==> config.mk <==
export PLATFORM = ihp-sg13g2
export DESIGN_NAME = pc_stack_unit_flat
export DESIGN_NICKNAME = d
export VERILOG_FILES = /design/src/rtl/pc_stack_unit_if.sv /design/src/rtl/pc_stack_unit.sv /design/src/flat_wrapper.sv
export SDC_FILE = /design/constraint.sdc
export NUM_CORES = 1
export LEC_CHECK = 0
export ABC_CLOCK_PERIOD_IN_PS = 2000
export BUFFER_PORTS_ARGS = -buffer_cell sg13g2_buf_2
export CORE_UTILIZATION = 59
export DETAILED_ROUTE_END_ITERATION = 12
export GPL_TIMING_DRIVEN = 0
export PLACE_DENSITY = 0.82
export SYNTH_ARGS = -nofsm -noshare
export SYNTH_HDL_FRONTEND = slang
export SYNTH_SLANG_ARGS = --single-unit
export TNS_END_PERCENT = 1
==> constraint.sdc <==
create_clock -name clk_pc -period 2 [get_ports clk_pc]
set_input_delay 0.1 -clock clk_pc [delete_from_list [all_inputs] [get_ports clk_pc]]
set_output_delay 0.1 -clock clk_pc [all_outputs]
set_load 0.02 [all_outputs]
==> src/rtl/pc_stack_unit_if.sv <==
// Bundle between instruction decode and the program counter / return-address stack.
// The master (decode) drives the op and its operands; the slave (PC unit) returns PC and stack status.
interface pc_stack_unit_if #(
  parameter int AW    = 8,
  parameter int RW    = 8,
  parameter int DEPTH = 4
);
  localparam int CW = $clog2(DEPTH + 1);

  logic          en_pc;
  logic [2:0]    op_pc;
  logic [AW-1:0] pc_iaddr;
  logic [RW-1:0] pc_rel;
  logic          clr_flags;
  logic [AW-1:0] pc_oaddr;
  logic [CW-1:0] stk_cnt;
  logic          stk_ovf;
  logic          stk_unf;

  modport master (
    output en_pc, op_pc, pc_iaddr, pc_rel, clr_flags,
    input  pc_oaddr, stk_cnt, stk_ovf, stk_unf
  );

  modport slave (
    input  en_pc, op_pc, pc_iaddr, pc_rel, clr_flags,
    output pc_oaddr, stk_cnt, stk_ovf, stk_unf
  );
endinterface

==> src/rtl/pc_stack_unit.sv <==
// Program counter with return-address stack, signed relative branches, skip and stall.
// The new PC is registered and appears one cycle after the op is sampled.
module pc_stack_unit #(
  parameter int            AW        = 8,
  parameter int            RW        = 8,
  parameter int            DEPTH     = 4,
  parameter logic [AW-1:0] RESET_VEC = '0
) (
  input  logic            clk_pc,
  input  logic            rst_pc,
  pc_stack_unit_if.slave  bus
);
  localparam int CW = $clog2(DEPTH + 1);
  localparam int IW = (DEPTH > 1) ? $clog2(DEPTH) : 1;

  typedef enum logic [2:0] {
    OP_NEXT  = 3'd0,
    OP_SKIP  = 3'd1,
    OP_JMP   = 3'd2,
    OP_RJMP  = 3'd3,
    OP_CALL  = 3'd4,
    OP_RCALL = 3'd5,
    OP_RET   = 3'd6,
    OP_HOLD  = 3'd7
  } op_e;

  logic [AW-1:0] pc_q, pc_d;
  logic [CW-1:0] cnt_q, cnt_d;
  logic          ovf_q, ovf_d;
  logic          unf_q, unf_d;
  logic [AW-1:0] stk_q [DEPTH];

  logic [AW-1:0] rel_sx;
  logic [AW-1:0] pc_inc;
  logic [AW-1:0] pc_skip;
  logic [AW-1:0] pc_rtgt;
  logic          stk_full;
  logic          stk_empty;
  logic          push;
  logic          push_wr;
  logic [IW-1:0] push_idx;
  logic [IW-1:0] pop_idx;
  op_e           op;

  // Sign-extend the relative offset bit by bit so RW == AW needs no zero-width replication.
  for (genvar i = 0; i < AW; i++) begin : g_sx
    if (i < RW) begin : g_lo
      assign rel_sx[i] = bus.pc_rel[i];
    end else begin : g_hi
      assign rel_sx[i] = bus.pc_rel[RW-1];
    end
  end

  assign op        = op_e'(bus.op_pc);
  assign pc_inc    = pc_q + AW'(1);
  assign pc_skip   = pc_q + AW'(2);
  assign pc_rtgt   = pc_inc + rel_sx;
  assign stk_full  = (cnt_q == CW'(DEPTH));
  assign stk_empty = (cnt_q == '0);
  assign push_idx  = IW'(cnt_q);
  assign pop_idx   = IW'(cnt_q - CW'(1));
  assign push_wr   = bus.en_pc && push && !stk_full;

  always_comb begin
    pc_d  = pc_q;
    cnt_d = cnt_q;
    ovf_d = ovf_q;
    unf_d = unf_q;
    push  = 1'b0;
    if (bus.en_pc) begin
      if (bus.clr_flags) begin
        ovf_d = 1'b0;
        unf_d = 1'b0;
      end
      case (op)
        OP_NEXT:  pc_d = pc_inc;
        OP_SKIP:  pc_d = pc_skip;
        OP_JMP:   pc_d = bus.pc_iaddr;
        OP_RJMP:  pc_d = pc_rtgt;
        OP_CALL: begin
          pc_d = bus.pc_iaddr;
          push = 1'b1;
        end
        OP_RCALL: begin
          pc_d = pc_rtgt;
          push = 1'b1;
        end
        OP_RET: begin
          if (stk_empty) begin
            pc_d  = pc_inc;
            unf_d = 1'b1;
          end else begin
            pc_d  = stk_q[pop_idx];
            cnt_d = cnt_q - CW'(1);
          end
        end
        default: pc_d = pc_q;
      endcase
      // A full stack still takes the jump; only the return address is lost.
      if (push) begin
        if (stk_full) begin
          ovf_d = 1'b1;
        end else begin
          cnt_d = cnt_q + CW'(1);
        end
      end
    end
  end

  always_ff @(posedge clk_pc or negedge rst_pc) begin
    if (!rst_pc) begin
      pc_q  <= RESET_VEC;
      cnt_q <= '0;
      ovf_q <= 1'b0;
      unf_q <= 1'b0;
    end else begin
      pc_q  <= pc_d;
      cnt_q <= cnt_d;
      ovf_q <= ovf_d;
      unf_q <= unf_d;
    end
  end

  always_ff @(posedge clk_pc) begin
    if (push_wr) begin
      stk_q[push_idx] <= pc_inc;
    end
  end

  assign bus.pc_oaddr = pc_q;
  assign bus.stk_cnt  = cnt_q;
  assign bus.stk_ovf  = ovf_q;
  assign bus.stk_unf  = unf_q;
endmodule
==> src/flat_wrapper.sv <==
// flat-port wrapper written by rule: the top's interface ports become plain ports
module pc_stack_unit_flat 
#(
  parameter int            AW        = 8,
  parameter int            RW        = 8,
  parameter int            DEPTH     = 4,
  parameter logic [AW-1:0] RESET_VEC = '0
)
  (clk_pc, rst_pc, bus_en_pc, bus_op_pc, bus_pc_iaddr, bus_pc_rel, bus_clr_flags, bus_pc_oaddr, bus_stk_cnt, bus_stk_ovf, bus_stk_unf);
  pc_stack_unit_if #(.AW(AW), .RW(RW), .DEPTH(DEPTH)) bus_i ();
  input  logic clk_pc;
  input  logic rst_pc;
  input wire logic [$bits(bus_i.en_pc)-1:0] bus_en_pc;
  input wire logic [$bits(bus_i.op_pc)-1:0] bus_op_pc;
  input wire logic [$bits(bus_i.pc_iaddr)-1:0] bus_pc_iaddr;
  input wire logic [$bits(bus_i.pc_rel)-1:0] bus_pc_rel;
  input wire logic [$bits(bus_i.clr_flags)-1:0] bus_clr_flags;
  output wire logic [$bits(bus_i.pc_oaddr)-1:0] bus_pc_oaddr;
  output wire logic [$bits(bus_i.stk_cnt)-1:0] bus_stk_cnt;
  output wire logic [$bits(bus_i.stk_ovf)-1:0] bus_stk_ovf;
  output wire logic [$bits(bus_i.stk_unf)-1:0] bus_stk_unf;
  assign bus_i.en_pc = bus_en_pc;
  assign bus_i.op_pc = bus_op_pc;
  assign bus_i.pc_iaddr = bus_pc_iaddr;
  assign bus_i.pc_rel = bus_pc_rel;
  assign bus_i.clr_flags = bus_clr_flags;
  assign bus_pc_oaddr = bus_i.pc_oaddr;
  assign bus_stk_cnt = bus_i.stk_cnt;
  assign bus_stk_ovf = bus_i.stk_ovf;
  assign bus_stk_unf = bus_i.stk_unf;
  pc_stack_unit #(.AW(AW), .RW(RW), .DEPTH(DEPTH), .RESET_VEC(RESET_VEC)) u_core (.clk_pc(clk_pc), .rst_pc(rst_pc), .bus(bus_i));
endmodule
==> Yosys cells after proc, flatten, opt, wreduce, memory -nomap -nowiden <==
Memory sizes are Yosys's and may differ from the RTL's.
Cells that the tools add are included.
{ "classes": {"n_mul": 0, "n_div": 0, "n_eq_ne": 7, "n_mux": 17, "bitwise_logic": 0, "n_shift": 0, "addsub": 5, "order_cmp": 0, "n_reduce_logical": 10} }
{ "op_table": {"columns": ["operator", "n"], "rows": [
  ["$pmux W8 S5", 1],
  ["$eq A3 B3 Y1 const B", 4],
  ["$mux W3", 4],
  ["$mux W1", 11],
  ["$add A8 B1 Y8 const B", 1],
  ["$add A8 B2 Y8 const B", 1],
  ["$add A8 B8 Y8", 1],
  ["$mux W8", 1],
  ["$eq A3 B2 Y1 const B", 2],
  ["$logic_not A3 Y1", 2],
  ["$reduce_or A2 Y1", 3],
  ["$reduce_bool A5 Y1", 1],
  ["$add A3 B1 Y3 const B", 1],
  ["$eq A3 B1 Y1 const B", 1],
  ["$sub A3 B1 Y3 const B", 1],
  ["$logic_and A1 B1 Y1", 2],
  ["$reduce_and A2 Y1", 1],
  ["$logic_not A1 Y1", 1]
]} }
{ "totals": {"elab_cells": 44, "mem_bits_rw": 32, "in_bits": 23, "mem_bits_ro": 0, "register_bits": 13, "latchBits": 0, "output_inout_bits": 13, "memories": 1} }
{ "memory_table": {"columns": ["memory", "words", "width", "read_ports", "rd_ports_with_merged_regs", "write_ports", "line", "source"], "rows": [
  ["u_core.stk_q", 4, 8, 1, 0, 1, "pc_stack_unit.sv:31", "logic [AW-1:0] stk_q [DEPTH];"]
]} }

==> Logic depth before layout (Yosys ltp) <==
{ "logic_depth": {"depth_word": 9, "mapped_depth": 11} }

==> Worst setup path before layout <==
Ideal clock, no wire load.
{ "synth_path": {"path_kind": "register to register", "from": "reg u_core.pc_q[2], in the netlist u_core.bus.pc_oaddr[2]", "to": "reg u_core.pc_q[6], in the netlist u_core.bus.pc_oaddr[6]", "synth_period_minus_slack_ns": 1.578, "arrival_ns": 1.450, "stages_incl_launch_ff": 10, "setup_ns": 0.127, "path_buffers": 1, "path_slack_ns": 0.422, "path_cell_list": "dfrbpq_1 -> buf_16 -> and4_2 -> nand3_1 -> xnor2_1 -> xnor2_1 -> nand4_1 -> o21ai_1 -> o21ai_1 -> a22oi_1"} }
{ "synth_between": {"elab_chain_cells": 3} }
{ "synth_rtl": {"columns": ["item", "line", "source"], "rows": [
  ["start, declared", "pc_stack_unit.sv:27", "logic [AW-1:0] pc_q, pc_d;"],
  ["start signal, assigned", "pc_stack_unit.sv:117", "pc_q <= pc_d;"],
  ["$add A8 B1 Y8", "pc_stack_unit.sv:55", "assign pc_inc = pc_q + AW'(1);"],
  ["$add A8 B8 Y8 / $mux W8 (equally long branches)", "pc_stack_unit.sv:57, pc_stack_unit.sv:89", null],
  ["$pmux W8 S5 (*)", "pc_stack_unit.sv:75", "case (op)"]
]} }
Every way passes the cells marked *; elsewhere a longest branch is shown, timed or not.
A chain may end at the register's enable or synchronous reset.

==> Worst setup path after layout <==
{ "layout_path": {"from": "reg u_core.pc_q[1], in the netlist u_core.bus.pc_oaddr[1]", "to": "reg u_core.pc_q[6], in the netlist u_core.bus.pc_oaddr[6]"} }
Same word-level chain as after synthesis.

==> qor.txt <==
Status: completed
Synth top cells by count: a21oi_1 (48), dfrbpq_1 (45), nor2_1 (45)
Mean Syn Cell Area: 16.0 um^2
Placer Congestion: 0.436
RR Endpoint: u_core.bus.pc_oaddr[6]$_DFFE_PN0P_
Count leader, synth: a21oi_1
Starting density of the core: 61.0%
Metal2 wire length: 5.49 mm
Cells after Synth: 321
Filler Cell Count: 411
Synth Register Bits: 45
H-Tree Depth: 3
FF+latch area: 2200 um^2
Post-route ant nets: 0
DRT iter0 DRCs: 196
Max_slew headroom: 78.0%
R2R setup slack: 0.15 ns
Dpl hpwl: 7.92 mm
Finished Layout Cells: 417
Synth top area share: 43.0%
Hold endpoint: u_core.bus.pc_oaddr[0]$_DFFE_PN0P_
Max Buffers Root-to-Sink: 2
Pin count of the biggest net entering global routing: 9
Diode count: 0
Net count, final: 439
Post-Place Cells: 402
Final Hold Viols: 0
Crit Path Class: register to register
CP max stage delay: 0.29 ns
Input/output buffers: 34
Max-cap viol count: 0
Peak supply drop: 3.43 mV
Vias per Instance: 6.37
Ys Warns: 1
Die Area: 16400 um^2
Synth area leader: dfrbpq_1
Clock root cell: buf_4
Worst-path cell chain: buf_8 -> buf_1 -> nor2_1 -> a221oi_1 -> a221oi_1 -> nor4_2 -> buf_2 -> nand4_1 -> o21ai_1 -> o21ai_1 -> a22oi_1
Number of CTS-inserted buffers: 9
Via Count: 2656
First-pass GRT wire length: 16.1 mm
Metal4 routed WL: 468 um
Metal3 routed WL: 4.22 mm
Hold buffers post-CTS: 0
Seq/Total Area, Yosys: 43.0%
Cell Rows: 24
Critical path fanouts, max: 8
Reg-to-Reg Start: u_core.bus.pc_oaddr[1]$_DFFE_PN0P_
Post-Syn Area: 5130 um^2
Multi-input gate area: 2630 um^2
Initial antenna violation count: 0
Placed Area: 5780 um^2
Startpoint types: register
Total Power: 0.00351 W
Die Y: 128 um
Area contributors post-synth: dfrbpq_1 (43%), a21oi_1 (8.5%), nor2_1 (6.4%)
Worst slew pin tran: 0.551 ns
Number of global-route vias before repair: 2591
Setup tns final: 0 ns
# DRC: 0
Global Route Usage Sum: 8.89%
Fin Clk Skew: 0.00454 ns
Crit-path slowest cell: a221oi_1
Final max-slew violation count: 0
Worst Path Required: 2.10 ns
Num Clock Sinks: 45
Max Fclk: 539 MHz
Tapcells: 0
Fin area: 5950 um^2
Yosys cell types: 34
Layout area overhead: 16.0%
Leakage: 184 nW
Worst Setup End Kind: register
Primary FF master, synth: dfrbpq_1
Remaining Overflow, GRT: 0
Hold crit path type: primary input to register
Clock slew at reported path FFs: 0.05 ns
R2R cell count: 11
Number of primary I/O pins: 36
Max-fanout violation count: 0
Fin crit period: 1.85 ns
Power density cells: 590 nW/um^2
Core area: 8400 um^2
Delay-heaviest family, CP: compound AO/OA/AOI/OAI gates
Die X: 128 um
Total Wirelength: 10.2 mm
# setup viols final: 0
Arrival time at the worst endpoint: 1.95 ns
Min-delay src: bus_pc_rel[0]
Buffers & Inverters on Critical Path: 3
Later-pin clock latency in the skew report: 0.23 ns
First-pass DRT Iterations: 4
RSZ-0062 raised after global routing: no
Period utilisation layout: 92.7%
Share of cells above drive strength 1: 13.2%
DR WL/cell: 24.4 um
Hold-critical path depth: 3
CTS tree: done
Hold Slack: 0.122 ns
==> flip-flops by register name, indices dropped and copies added, names as in the netlist <==
| name | count |
|---|---|
| u_core.bus.stk_cnt | 3 |
| u_core.stk_q | 32 |
| u_core.bus.pc_oaddr | 8 |
| u_core.bus.stk_ovf | 1 |
| u_core.bus.stk_unf | 1 |
==> worst register-to-register path, delay by kind of cell (launching register included) <==
kind,cells,stage delay [ns]
AO/OA/AOI/OAI,5,0.71
buffers and inverters,3,0.42
AND/OR/NAND/NOR,3,0.36
flip-flops,1,0.24
==> worst max-delay path by stage <==
| stage | start | to | cells past startpoint |
|---|---|---|---|
| 2_1_floorplan | u_core.bus.pc_oaddr[2]$_DFFE_PN0P_ | u_core.bus.pc_oaddr[6]$_DFFE_PN0P_ | 9 |
| 3_3_place_gp | u_core.bus.pc_oaddr[2]$_DFFE_PN0P_ | u_core.bus.pc_oaddr[6]$_DFFE_PN0P_ | 9 |
| 3_5_place_dp | u_core.bus.pc_oaddr[2]$_DFFE_PN0P_ | u_core.bus.pc_oaddr[6]$_DFFE_PN0P_ | 10 |
| 4_1_cts | u_core.bus.pc_oaddr[2]$_DFFE_PN0P_ | u_core.bus.pc_oaddr[6]$_DFFE_PN0P_ | 10 |
| 5_1_grt | u_core.bus.pc_oaddr[2]$_DFFE_PN0P_ | u_core.bus.pc_oaddr[7]$_DFFE_PN0P_ | 11 |
| 6_report | u_core.bus.pc_oaddr[1]$_DFFE_PN0P_ | u_core.bus.pc_oaddr[6]$_DFFE_PN0P_ | 11 |
==> final cells by class <==
| class | count | area share [%] |
|---|---|---|
| Multi-Input combinational cell | 239 | 44.1 |
| Sequential cell | 45 | 37.1 |
| Timing Repair Buffer | 53 | 7.56 |
| Tie cell | 32 | 3.90 |
| Buffer | 20 | 3.42 |
| Clock buffer | 9 | 2.20 |
| Inverter | 16 | 1.46 |
| Clock inverter | 3 | 0.274 |
==> timing repair <==
item                       in CTS  in global routing
gates resized for setup         0                  1
setup endpoints to repair       0                  3
setup buffers                   0                  3
==> cell families (layout without fill, tap and decap cells) <==
family	Yosys count	after routing	synth area share (%)
AND/OR/NAND/NOR	108	108	17.8
AO/OA/AOI/OAI	92	92	18.3
flip-flops	45	45	43.0
buffers and inverters	36	101	5.66
XOR/XNOR	26	26	7.36
multiplexers	13	13	7.75
other	1	32	0.142
==> power breakdown <==
group | total [W] | switching, W | internal (W)
Sequential | 0.00189 | 0.000165 | 0.00173
Clock | 0.000371 | 0.000201 | 0.000170
Combinational | 0.00124 | 0.000670 | 0.000575
Total | 0.00351 | 0.00104 | 0.00247
==> per-layer routing <==
layer / vias to the layer above / part of all wire [%] / GRT usage (%)
Metal1: 1336 / - / -
Metal2: 1245 / 54 / 24.2
Metal3: 75 / 41 / 12.7
Metal4: 0 / 4.6 / 0
Metal5: - / 0 / 0
==> through the flow <==
step / setup slack (ns) / utilization (%)
floorplan: 0.422 / -
global placement: 0.297 / 67.4
global route: 0.0100 / 70.8
detailed placement: 0.117 / 68.7
CTS: 0.102 / 70.5
finish: 0.146 / 70.8
==> layout by cell type, fill, tap and decap left out, drive strengths merged <==
cell,count
or2,4
nor2b,4
xor2,4
mux4,8
nor2,45
a21o,6
o21ai,18
nand3,6
dfrbpq,45
mux2,5
nor4,3
a22oi,7
and4,1
nand2,19
inv,19
a21oi,48
and2,8
and3,2
buf,82
or3,1
nor3,9
a221oi,13
xnor2,22
nand4,4
nand2b,2
tiehi,32
No activity file was read; power rests on OpenSTA's default activity.
